**src/rtl/qsn_pc51_pkg.sv**
```systemverilog
// Shared constants and helpers for the Pc=51 quasi-cyclic shift network controllers.
package qsn_pc51_pkg;

  localparam int PC         = 51;
  localparam int SHIFT_W    = 6;
  localparam int MERGE_W    = 50;
  localparam int FIFO_DEPTH = 8;
  localparam int CNT_W      = 4;

  localparam logic [SHIFT_W-1:0] PC_S = SHIFT_W'(PC);

  // Low k bits set for k in 1..50; zero for k == 0 or any out-of-range k.
  function automatic logic [MERGE_W-1:0] merge_mask(input logic [SHIFT_W-1:0] k);
    logic [MERGE_W-1:0] m;
    m = '0;
    for (int i = 0; i < MERGE_W; i++) begin
      m[i] = (k <= SHIFT_W'(MERGE_W)) && (i < int'(k));
    end
    return m;
  endfunction

endpackage

```
**src/rtl/qsn_shift_fifo.sv**
```systemverilog
// Small synchronous FIFO holding forward shift factors until the reverse pass consumes them.
module qsn_shift_fifo #(
  parameter int W     = 6,
  parameter int DEPTH = 8,
  parameter int CNT_W = 4
) (
  input  logic             clk,
  input  logic             rst,
  input  logic             flush,
  input  logic             push,
  input  logic [W-1:0]     push_data,
  input  logic             pop,
  output logic [W-1:0]     head_data,
  output logic             full,
  output logic             empty,
  output logic [CNT_W-1:0] count
);

  localparam int PTR_W = $clog2(DEPTH);

  logic [W-1:0]     mem [DEPTH];
  logic [PTR_W-1:0] wr_ptr_reg;
  logic [PTR_W-1:0] rd_ptr_reg;
  logic [CNT_W-1:0] count_reg;
  logic             do_push;
  logic             do_pop;

  assign full    = (count_reg == CNT_W'(DEPTH));
  assign empty   = (count_reg == '0);
  assign count   = count_reg;
  assign do_push = push && !full && !flush;
  assign do_pop  = pop && !empty && !flush;

  // Head is read combinationally so a pop reaches the output registers in one cycle.
  assign head_data = mem[rd_ptr_reg];

  always_ff @(posedge clk) begin
    if (do_push) begin
      mem[wr_ptr_reg] <= push_data;
    end
  end

  always_ff @(posedge clk) begin
    if (rst || flush) begin
      wr_ptr_reg <= '0;
      rd_ptr_reg <= '0;
      count_reg  <= '0;
    end else begin
      if (do_push) wr_ptr_reg <= wr_ptr_reg + 1'b1;
      if (do_pop)  rd_ptr_reg <= rd_ptr_reg + 1'b1;
      case ({do_push, do_pop})
        2'b10:   count_reg <= count_reg + 1'b1;
        2'b01:   count_reg <= count_reg - 1'b1;
        default: count_reg <= count_reg;
      endcase
    end
  end

endmodule

```
**src/rtl/qsn_deperm_ctrl_pc51.sv**
```systemverilog
// Reverse QSN controller: queues forward shift factors and replays their inverse circulant selects.
module qsn_deperm_ctrl_pc51
  import qsn_pc51_pkg::*;
(
  input  logic               sys_clk,
  input  logic               rst,
  input  logic               flush,
  input  logic               fwd_valid,
  input  logic [SHIFT_W-1:0] fwd_shift,
  output logic               fwd_ready,
  input  logic               rev_req,
  output logic               rev_valid,
  output logic [SHIFT_W-1:0] inv_shift,
  output logic [SHIFT_W-1:0] left_sel,
  output logic [SHIFT_W-1:0] right_sel,
  output logic [MERGE_W-1:0] merge_sel,
  output logic [CNT_W-1:0]   occupancy,
  output logic               err_range,
  output logic               err_underflow
);

  logic [SHIFT_W-1:0] push_data;
  logic [SHIFT_W-1:0] head_s;
  logic               fifo_full;
  logic               fifo_empty;
  logic               push_ok;
  logic               pop_ok;
  logic [SHIFT_W-1:0] inv_next;
  logic [SHIFT_W-1:0] right_next;

  logic               rev_valid_reg;
  logic [SHIFT_W-1:0] inv_shift_reg;
  logic [SHIFT_W-1:0] left_sel_reg;
  logic [SHIFT_W-1:0] right_sel_reg;
  logic [MERGE_W-1:0] merge_sel_reg;
  logic               err_range_reg;
  logic               err_underflow_reg;

  assign fwd_ready = !fifo_full;
  assign push_ok   = fwd_valid && !fifo_full && !flush;
  assign pop_ok    = rev_req && !fifo_empty && !flush;

  // Out-of-range factors are replaced by a zero shift so the reverse pass stays well-defined.
  assign push_data = (fwd_shift < PC_S) ? fwd_shift : '0;

  assign inv_next   = (head_s == '0) ? '0 : PC_S - head_s;
  assign right_next = (inv_next == '0) ? '0 : PC_S - inv_next;

  qsn_shift_fifo #(
    .W     (SHIFT_W),
    .DEPTH (FIFO_DEPTH),
    .CNT_W (CNT_W)
  ) u_fifo (
    .clk       (sys_clk),
    .rst       (rst),
    .flush     (flush),
    .push      (fwd_valid),
    .push_data (push_data),
    .pop       (rev_req),
    .head_data (head_s),
    .full      (fifo_full),
    .empty     (fifo_empty),
    .count     (occupancy)
  );

  always_ff @(posedge sys_clk) begin
    if (rst) begin
      rev_valid_reg     <= 1'b0;
      inv_shift_reg     <= '0;
      left_sel_reg      <= '0;
      right_sel_reg     <= '0;
      merge_sel_reg     <= '0;
      err_range_reg     <= 1'b0;
      err_underflow_reg <= 1'b0;
    end else begin
      rev_valid_reg <= pop_ok;
      // Selects hold between pops because the reverse shifter is purely combinational.
      if (pop_ok) begin
        inv_shift_reg <= inv_next;
        left_sel_reg  <= inv_next;
        right_sel_reg <= right_next;
        merge_sel_reg <= (inv_next == '0) ? '0 : merge_mask(PC_S - inv_next);
      end
      if (push_ok && (fwd_shift >= PC_S)) err_range_reg <= 1'b1;
      if (rev_req && fifo_empty && !flush) err_underflow_reg <= 1'b1;
    end
  end

  assign rev_valid     = rev_valid_reg;
  assign inv_shift     = inv_shift_reg;
  assign left_sel      = left_sel_reg;
  assign right_sel     = right_sel_reg;
  assign merge_sel     = merge_sel_reg;
  assign err_range     = err_range_reg;
  assign err_underflow = err_underflow_reg;

endmodule

```
**config.mk**
```make
export PLATFORM = asap7
export DESIGN_NAME = qsn_deperm_ctrl_pc51
export DESIGN_NICKNAME = d
export VERILOG_FILES = /design/src/rtl/qsn_pc51_pkg.sv /design/src/rtl/qsn_shift_fifo.sv /design/src/rtl/qsn_deperm_ctrl_pc51.sv
export SDC_FILE = /design/constraint.sdc
export NUM_CORES = 1
export LEC_CHECK = 0
export BUFFER_PORTS_ARGS = -buffer_cell BUFx2_ASAP7_75t_R
export CORE_MARGIN = 0.75
export CORE_UTILIZATION = 54
export CORNER = WC
export CTS_BUF_LIST = BUFx4_ASAP7_75t_R BUFx8_ASAP7_75t_R
export DETAILED_ROUTE_END_ITERATION = 7
export HOLD_SLACK_MARGIN = 3.0
export PLACE_DENSITY = 0.77
export SETUP_SLACK_MARGIN = 20.0
export SLEW_MARGIN = 20
export SYNTH_ARGS = -nofsm -noshare
export SYNTH_HDL_FRONTEND = slang
export SYNTH_SLANG_ARGS = --single-unit
```
**constraint.sdc**
```tcl
# times in ps, capacitances in fF
create_clock -name sys_clk -period 609 [get_ports sys_clk]
set_input_delay 121.8 -clock sys_clk [delete_from_list [all_inputs] [get_ports sys_clk]]
set_output_delay 121.8 -clock sys_clk [all_outputs]
set_load 1 [all_outputs]
```
==> impl_metrics.toml, run 1 <==
[status]
status = "finished, final reports clean"

[detailed_routing]
routed_wire_length_per_instance_um = 1.89
average_vias_per_placed_instance = 6.93
wl_um = 1560
first_iter_violations = 95
count_of_antenna_violating_nets_left_after_detailed_routing = 0
drt-m2-wl_um = 583
drcViolationCount = 0
detailroute.wirelength.m3_um = 804
routed-wl-m4_um = 131
drt_first_pass_iters = 4
routed-via-count = 5722

[worst_setup_path]
path_class = "reg -> reg"
endpoint_arrival_time_on_the_critical_path_ps = 660
cp_max_fo = 11
setup.worst_path.end_class = "flip-flop"
worst-endpoint-required_ps = 695
cp-start-kind = "flip-flop"
rrSetupSlack_ps = 36

[floorplanning]
horizontal_die_dimension_um = 14.0
die_area_um2 = 196
starting_density = 0.544
fp.dieH_um = 14.0
design.portCount = 87
fp-row-count = 46
fp.coreArea_um2 = 155

[synth]
yosysWarnings = 1
asyncSetResetFlopFracSynth = 0
ys.flop_type = "DFFHQNx1"
yosys_register_bits = 125
synthesis.nets = 668
synth_area_um2 = 84.3
syn-mean-instance-area_um2 = 0.129
synth_cells = 655
post_synthesis_cell_type_count = 37
synth.yosys.seq_area_share = 0.432

[cts]
path_clk_slew_ps = 23
htreeDepth = 4
ctsRootBufferMaster = "BUFx4"
cts_inserted_buffers = 17
insertion_delay_ps = 113
cts.sink_count = 125
tritoncts = "built"
max-clock-path-buffers = 2

[sta]
transition_at_the_pin_with_the_smallest_max_transition_slack_ps = 231
skew_ps = 7.70
finalSetupViolCount = 0
slew_violations = 0
min_period_over_period = 0.941
final.setup.worst_slack_ps = 35.9
final.min_clock_period_ps = 573
rsz0062_at_grt = "no"
clock.fmax_ghz = 1.74
finalSetupTns_ps = 0
max-slew-margin-rel = 0.277
finalHoldViolations = 0

[grt]
vias_in_the_first_global_route = 5393
global_route_wire_length_before_repair_um = 2520
grt_start_max_net_pins = 26
global_route.overflow_total = 0
global_route.usage.total = 0.100

[place]
dpl-instance-area_um2 = 89.9
buffer_ports.inserted = 86
pre_cts_slack_ps = 10.7
hpwl_um = 1160
place.gp.congestion = 0.539

[final_layout]
layout.cell_area.non_filler_um2 = 94.7
drive_above_1_share = 0.362
areaGrowthSynthToFinish_pct = 12.3
final_net_count = 735
number_of_flip_flops_under_the_largest_register_name = 50
n_fill_cell = 818
n_antenna_cell = 0

[power]
peakVddDrop_v = 0.00160
power.sequential.fraction = 0.460
switching_power_mw = 0.121
power.share.clock = 0.355
internal-power_mw = 0.343
combinationalPowerShare = 0.185
cellPowerDensity_nw_per_um2 = 4910
power.switching_fraction = 0.260
total_leakage_power_nw = 1300

[job]
maxCapViolations = 0

[hold_path]
hold_path_class = "in -> reg"
## cell families after synthesis
family                     after synthesis  synth area share
AOI/OAI and AO/OA                      186             0.243
adders and majority gates                2           0.00484
and+or+nand+nor                        201             0.215
xor gates and xnor gates                 5           0.00951
buffers and inverters                  136            0.0953
DFF                                    125             0.432
## path summary, 6_finish.rpt
check | end | from | depth (start not counted)
worst max register to register | merge_sel[12] | flip-flop | 10
worst min register to register | merge_sel[45] | merge_sel[45] | 1
worst min-delay path | merge_sel[11] | rst | 2
worst max-delay path | merge_sel[12] | flip-flop | 10
## per-stage QoR
step | instances | power, mW | hold slack (ps) | utilization
floorplan | 655 | 0.291 | 74.2 | -
global placement | 792 | 0.303 | 76.5 | 0.580
detailed placement | 792 | 0.304 | 77.3 | 0.580
CTS | 824 | 0.465 | 43.2 | 0.609
global route | 826 | 0.477 | 40.9 | 0.611
finish | 826 | 0.465 | 47.5 | 0.611
## cells in the final DEF, fill, tap and decap left out, types with 13 or more instances in the layout
master / instances
INVx1: 78
AND2x2: 56
AO21x1: 72
BUFx8: 19
NOR2x1: 30
DFFHQNx1: 125
NAND2x1: 58
OAI22x1: 18
AOI21x1: 13
AND3x1: 22
BUFx2: 100
OA21x2: 32
## synth_stat cells (all sizes together), types with 12 or more instances
cell / number / share of area
AND2: 58 / 0.062
BUF: 57 / 0.054
AO21: 72 / 0.075
AND3: 23 / 0.024
NOR2: 32 / 0.034
DFFHQN: 125 / 0.43
OAI22: 18 / 0.031
NAND2: 58 / 0.060
AO32: 12 / 0.017
INV: 79 / 0.041
OA21: 32 / 0.039
AOI21: 12 / 0.017
## final cells by class
class                   instances  area, um^2  share of cell area
multi-input cells             395        40.0               0.423
flip-flops and latches        125        36.5               0.385
repair buffers                104        7.76              0.0819
clock buffers                  24        3.83              0.0405
inverters                      79        3.48              0.0368
well taps                      92        2.68              0.0283
clock inverters                 7       0.467             0.00493
## critical path, stage by stage, from the launching register on
cell and delay [ps]:
DFFHQNx1 104, BUFx6f 47, AND2x2 32, AO21x1 32, OA22x2 39, OA211x2 76
AND4x1 45, BUFx3 45, AO221x1 63, BUFx2 39, AOI211x1 22
## power groups by stage
| stage | clock, mW | sequential (mW) | combinational [mW] |
|---|---|---|---|
| floorplan | 0 | 0.219 | 0.0718 |
| global placement | 0 | 0.220 | 0.0834 |
| detailed placement | 0 | 0.220 | 0.0842 |
| CTS | 0.166 | 0.214 | 0.0855 |
| global route | 0.172 | 0.214 | 0.0901 |
| finish | 0.165 | 0.214 | 0.0861 |
## per-layer routing
layer	vias to the layer above	global-route usage	part of all wire
M1	2292	-	-
M2	3072	0.208	0.37
M3	301	0.215	0.52
M4	57	0.0378	0.084
M5	0	0.0250	0.026
M6	0	0	0
M7	-	0	0
## timing repair
item / 4_1_cts / 5_1_grt
setup buffers: 0 / 2
gates cloned: 1 / 0
pin swaps: 1 / 1
resized for setup: 1 / 6
endpoints found under the setup margin: 10 / 25
hold buffers: 0 / 0
Note: power is estimated with default switching activity, not from simulation.
==> inputs of run 2 (changes only) <==
--- a/config.mk
+++ b/config.mk
@@ -14,7 +14,7 @@
 export HOLD_SLACK_MARGIN = 3.0
 export PLACE_DENSITY = 0.77
 export SETUP_SLACK_MARGIN = 20.0
-export SLEW_MARGIN = 20
+export SLEW_MARGIN = 10
 export SYNTH_ARGS = -nofsm -noshare
 export SYNTH_HDL_FRONTEND = slang
 export SYNTH_SLANG_ARGS = --single-unit
==> constraint.sdc (replaced) <==
# times in ps, capacitances in fF
create_clock -name sys_clk -period 730 [get_ports sys_clk]
set_input_delay 146 -clock sys_clk [delete_from_list [all_inputs] [get_ports sys_clk]]
set_output_delay 146 -clock sys_clk [all_outputs]
set_load 1 [all_outputs]
==> run 2 against run 1 <==
Sequential share of layout area grew 0.46 points. Largest power group unchanged. Critical endpoint is now merge_sel[10]. Largest cell class unchanged. Design area shrank 1.2%. Wire length grew 0.45%. Fmax shrank 9.4%. Combinational power shrank 19%.
==> impl_metrics.toml, run 2 (same netlist as run 1, synthesis figures left out) <==
[final_layout]
areaGrowthSynthToFinish_pct = 11.0
n_fill_cell = 770
layout.cells.most_common = "DFFHQNx1"
drive_above_1_share = 0.350
final_net_count = 722
n_antenna_cell = 0
mostFrequentLayoutCells = "125 x DFFHQNx1, 90 x BUFx2, 78 x INVx1"
number_of_flip_flops_under_the_largest_register_name = 50
multiInputGateArea_um2 = 39.8
layout.cell_area.non_filler_um2 = 93.6
final-seq-area_um2 = 36.5

[detailed_routing]
wl_um = 1570
drcViolationCount = 0
average_vias_per_placed_instance = 6.96
drt_first_pass_iters = 4
count_of_antenna_violating_nets_left_after_detailed_routing = 0
routed_wire_length_per_instance_um = 1.93
first_iter_violations = 115
routed-via-count = 5664

[grt]
global_route.overflow_total = 0
vias_in_the_first_global_route = 5291
grt_start_max_net_pins = 26
global_route.usage.total = 0.102
global_route_wire_length_before_repair_um = 2530

[worst_setup_path]
setup.worst_path.end_class = "flip-flop"
critPathMaxStageDelay_ps = 115
worst_path_max_delay_cell = "DFFHQNx1"
path_class = "reg -> reg"
critPathMostFrequentCell = "AO21x1"
endpoint_arrival_time_on_the_critical_path_ps = 716
critical_path_cell_count = 9
crit_path_cell_trace = "BUFx2, AND2x2, AO21x1, OA22x2, OA211x2, AND4x1, AO221x1, AO21x1, OAI22x1"
cp-start-kind = "flip-flop"
worst_path_dominant_cell_family = "compound AO/OA/AOI/OAI gates"
timing.reg2reg.worst_path_depth = 9
timing.critical_path.buf_inv = 1
cp_max_fo = 13
worst-endpoint-required_ps = 813

[sta]
hold_ws_ps = 68.8
rsz0062_at_grt = "no"
finalHoldViolations = 0
final.setup.worst_slack_ps = 97.2
skew_ps = 6.91
final.min_clock_period_ps = 633
min_period_over_period = 0.867
finalSetupViolCount = 0
finalSetupTns_ps = 0
slew_violations = 0
clock.fmax_ghz = 1.58
transition_at_the_pin_with_the_smallest_max_transition_slack_ps = 237
max-slew-margin-rel = 0.260

[floorplanning]
horizontal_die_dimension_um = 14.0
die_area_um2 = 196
fp-row-count = 46
design.portCount = 87
fp.coreArea_um2 = 155
starting_density = 0.544
fp.dieH_um = 14.0

[power]
cellPowerDensity_nw_per_um2 = 4120
total_leakage_power_nw = 1280
peakVddDrop_v = 0.00154

[cts]
ctsRootBufferMaster = "BUFx4"
max-clock-path-buffers = 2
tritoncts = "built"
cts.sink_count = 125
htreeDepth = 4
cts_inserted_buffers = 17
cts_setup_buffers = 0
insertion_delay_ps = 114
cts_repair_resize_count = 0
path_clk_slew_ps = 22
holdBufCountCts = 0

[place]
hpwl_um = 1150
dpl-instance-area_um2 = 89.2
pre_cts_slack_ps = 109
place.gp.congestion = 0.554
buffer_ports.inserted = 86

[hold_path]
hold_path_class = "in -> reg"
hold_depth = 2

[status]
status = "finished, final reports clean"

[job]
maxCapViolations = 0
==> run 2: layout make-up <==
| class | instances | area share |
|---|---|---|
| clock buffer | 25 | 0.0413 |
| clock inverter | 7 | 0.00499 |
| inverter | 79 | 0.0372 |
| multi-input combinational | 394 | 0.426 |
| sequential | 125 | 0.390 |
| tap | 92 | 0.0287 |
| timing repair buffer | 92 | 0.0726 |
==> run 2: where the power goes <==
| group | internal [mW] | switching (mW) | leakage (nW) | total, mW |
|---|---|---|---|---|
| clock | 0.0808 | 0.0571 | 77.3 | 0.138 |
| combinational | 0.0307 | 0.0381 | 846 | 0.0696 |
| sequential | 0.173 | 0.00484 | 353 | 0.178 |
==> run 2: metal layers <==
metal / vias up / global-route usage / wire, um / part of all wire
M1: 2265 / - / - / -
M2: 3015 / 0.216 / 605 / 0.39
M3: 315 / 0.211 / 788 / 0.50
M4: 69 / 0.0312 / 120 / 0.077
M5: 0 / 0.0361 / 53 / 0.034
M6: 0 / 0 / 0 / 0
M7: - / 0 / 0 / 0
==> run 2: metrics by stage <==
stage | util | instances | power (mW)
after floorplan | - | 655 | 0.243
after global placement | 0.576 | 782 | 0.252
after detailed placement | 0.576 | 782 | 0.252
after CTS | 0.604 | 814 | 0.386
after global routing | 0.604 | 814 | 0.396
final | 0.604 | 814 | 0.386
==> run 2: worst paths after layout <==
check	from	end	slack, ps
worst max register to register	flip-flop	merge_sel[10]	97
worst min-delay path	rst	merge_sel[11]	69
worst min register to register	merge_sel[43]	merge_sel[43]	77
worst max-delay path	flip-flop	merge_sel[10]	97
==> inputs of run 3 (changes only) <==
--- a/config.mk
+++ b/config.mk
@@ -6,15 +6,19 @@
 export NUM_CORES = 1
 export LEC_CHECK = 0
 export BUFFER_PORTS_ARGS = -buffer_cell BUFx2_ASAP7_75t_R
+export CAP_MARGIN = 30
 export CORE_MARGIN = 0.75
 export CORE_UTILIZATION = 54
 export CORNER = WC
 export CTS_BUF_LIST = BUFx4_ASAP7_75t_R BUFx8_ASAP7_75t_R
 export DETAILED_ROUTE_END_ITERATION = 7
 export HOLD_SLACK_MARGIN = 3.0
-export PLACE_DENSITY = 0.77
+export MAX_ROUTING_LAYER = M5
+export PLACE_DENSITY = 0.76
 export SETUP_SLACK_MARGIN = 20.0
 export SLEW_MARGIN = 10
 export SYNTH_ARGS = -nofsm -noshare
 export SYNTH_HDL_FRONTEND = slang
+export SYNTH_HIERARCHICAL = 1
+export SYNTH_MINIMUM_KEEP_SIZE = 0
 export SYNTH_SLANG_ARGS = --single-unit
==> run 3 against run 2 <==
Die area is 7.4% higher. Largest cell class unchanged. Area after synthesis increased by 8.3%. Critical path depth is the same. Global-route usage up 3.4 points. Worst hold slack improved by 2.7 ps.
==> impl_metrics.toml, run 3 <==
[status]
status = "finished, final reports clean"

[synth]
synth_cells = 744
asyncSetResetFlopFracSynth = 0
synth.area.top_cells = "DFFHQNx1 40%, OA21x2 6.3%, NAND2x1 5.7%"
synthesis.nets = 756
yosys.area.top_type_share = 0.399
synth.yosys.seq_area_share = 0.399
post_synthesis_cell_type_count = 37
synth_area_um2 = 91.3
synth_area_leader_cell = "DFFHQNx1"
netlist_top_cells_count = "125 x DFFHQNx1, 106 x INVx1, 60 x BUFx2, 60 x NAND2x1, 56 x OA21x2"
yosysWarnings = 33
yosys_register_bits = 125
synth_most_common_cell = "DFFHQNx1"
syn-mean-instance-area_um2 = 0.123
ys.flop_type = "DFFHQNx1"

[worst_setup_path]
cp_max_fo = 28
cp-start-kind = "flip-flop"
crit_path_cell_trace = "BUFx3, NAND2x1, OA211x2, OR3x1, OA21x2, OR4x1, OA22x2, OA211x2, OA221x2"
critPathMostFrequentCell = "OA211x2"
endpoint_arrival_time_on_the_critical_path_ps = 765
rrSetupSlack_ps = 70
path_class = "reg -> reg"
worst-endpoint-required_ps = 835
timing.rr.end = "merge_sel[13]"
setup.worst_path.end_class = "flip-flop"
timing.reg2reg.worst_path_depth = 9
critPathMaxStageDelay_ps = 92
worst_path_max_delay_cell = "DFFHQNx1"

[sta]
rsz0062_at_grt = "no"
final.setup.worst_slack_ps = 69.8
transition_at_the_pin_with_the_smallest_max_transition_slack_ps = 193
min_period_over_period = 0.904
final.min_clock_period_ps = 660
max-slew-margin-rel = 0.396
finalHoldViolations = 0
finalSetupViolCount = 0
slew_violations = 0
clock.fmax_ghz = 1.51
finalSetupTns_ps = 0
skew_ps = 7.30

[cts]
max-clock-path-buffers = 2
htreeDepth = 4
tritoncts = "built"
insertion_delay_ps = 114
cts_inserted_buffers = 17
cts.sink_count = 125
cts_setup_buffers = 0
holdBufCountCts = 0
path_clk_slew_ps = 24
ctsRootBufferMaster = "BUFx4"
cts_repair_resize_count = 0

[grt]
grt_start_max_net_pins = 32
vias_in_the_first_global_route = 5913
global_route_wire_length_before_repair_um = 2820
global_route.usage.total = 0.135
global_route.overflow_total = 0

[floorplanning]
die_area_um2 = 210
fp.coreArea_um2 = 164
design.portCount = 87
starting_density = 0.555
horizontal_die_dimension_um = 14.5
fp.dieH_um = 14.5
fp-row-count = 47

[power]
peakVddDrop_v = 0.00138
total_leakage_power_nw = 1340
power.switching_fraction = 0.284
combinationalPowerShare = 0.181
post-layout-total-power_mw = 0.388
power.share.clock = 0.359
power.sequential.fraction = 0.459
cellPowerDensity_nw_per_um2 = 3920
switching_power_mw = 0.110
internal-power_mw = 0.277

[final_layout]
finish.cell_count_without_fillers = 887
final_net_count = 792
final_util = 0.603
areaGrowthSynthToFinish_pct = 8.56
n_fill_cell = 870
final-seq-area_um2 = 36.5
number_of_flip_flops_under_the_largest_register_name = 50
multiInputGateArea_um2 = 43.7
layout.cells.most_common = "DFFHQNx1"
mostFrequentLayoutCells = "125 x DFFHQNx1, 105 x INVx1, 93 x BUFx2"
n_antenna_cell = 0
drive_above_1_share = 0.387

[place]
pre_cts_slack_ps = 81.9
dp_cells = 855
hpwl_um = 1310
place.gp.congestion = 0.678
buffer_ports.inserted = 86

[detailed_routing]
wl_um = 1770
routed_wire_length_per_instance_um = 2.00
average_vias_per_placed_instance = 7.22
drt_first_pass_iters = 4
count_of_antenna_violating_nets_left_after_detailed_routing = 0
drcViolationCount = 0
first_iter_violations = 189
routed-via-count = 6401

[hold_path]
hold_path_class = "in -> reg"
hold_depth = 2
min_delay_worst_endpoint = "u_fifo/count[2]"
hp-start = "flush"

[job]
maxCapViolations = 0
-- run 3: cell types whose count changed after synthesis, moves of 12 or more --
cell,change
OA211x2,+27
BUFx2,+16
OA21x2,+24
OAI22x1,-12
OR3x1,+19
AO21x1,-39
INVx1,+28
-- run 3: worst max-delay path by stage --
stage,endpoint,slack (ps),start,depth (start not counted)
after floorplan,merge_sel[36],99,flip-flop,12
after global placement,merge_sel[13],95,flip-flop,9
after detailed placement,merge_sel[13],82,flip-flop,9
after CTS,merge_sel[13],74,flip-flop,9
after global routing,merge_sel[13],55,flip-flop,9
final,merge_sel[13],70,flip-flop,9
-- run 3: cells by family (layout without fill, tap and decap cells) --
logic type,after synthesis,in the layout,share of synthesized area
buffers and inverters,185,234,0.123
xor gates and xnor gates,6,6,0.0105
DFF,125,125,0.399
and+or+nand+nor,253,253,0.254
adders and majority gates,1,1,0.00223
AOI/OAI and AO/OA,174,174,0.212
-- run 3: through the flow --
| step | hold slack (ps) | cell area (um^2) |
|---|---|---|
| detailed placement | 77.5 | 94.6 |
| finish | 71.5 | 99.1 |
| floorplan | 74.6 | 91.3 |
| global placement | 77.6 | 94.6 |
| global route | 66.8 | 99.1 |
| CTS | 68.8 | 99.1 |
-- run 3: cell type report --
class	count	area share
tap	94	0.0276
timing repair buffer	95	0.0707
multi-input combinational	434	0.441
inverter	107	0.0475
clock inverter	13	0.0131
sequential	125	0.368
clock buffer	19	0.0328
-- run 3: worst max-delay path, delay by kind of cell, from the launching register on --
family / cells / cell delay, ps
compound gates: 5 / 319
buf+inv: 1 / 81
simple gates: 3 / 156
flops: 1 / 92
-- run 3: metal layers --
layer,vias up,global-route usage,wire length [um]
M1,2539,-,-
M2,3440,0.238,707
M3,355,0.205,844
M4,67,0.0297,162
M5,0,0.0348,59
M6,0,-,0
M7,-,-,0
-- run 3: power groups by stage --
stage | sequential, mW | combinational [mW] | clock (mW)
after detailed placement | 0.184 | 0.0694 | 0
after floorplan | 0.183 | 0.0623 | 0
final | 0.178 | 0.0705 | 0.140
after CTS | 0.178 | 0.0696 | 0.140
after global routing | 0.179 | 0.0732 | 0.146
after global placement | 0.184 | 0.0686 | 0
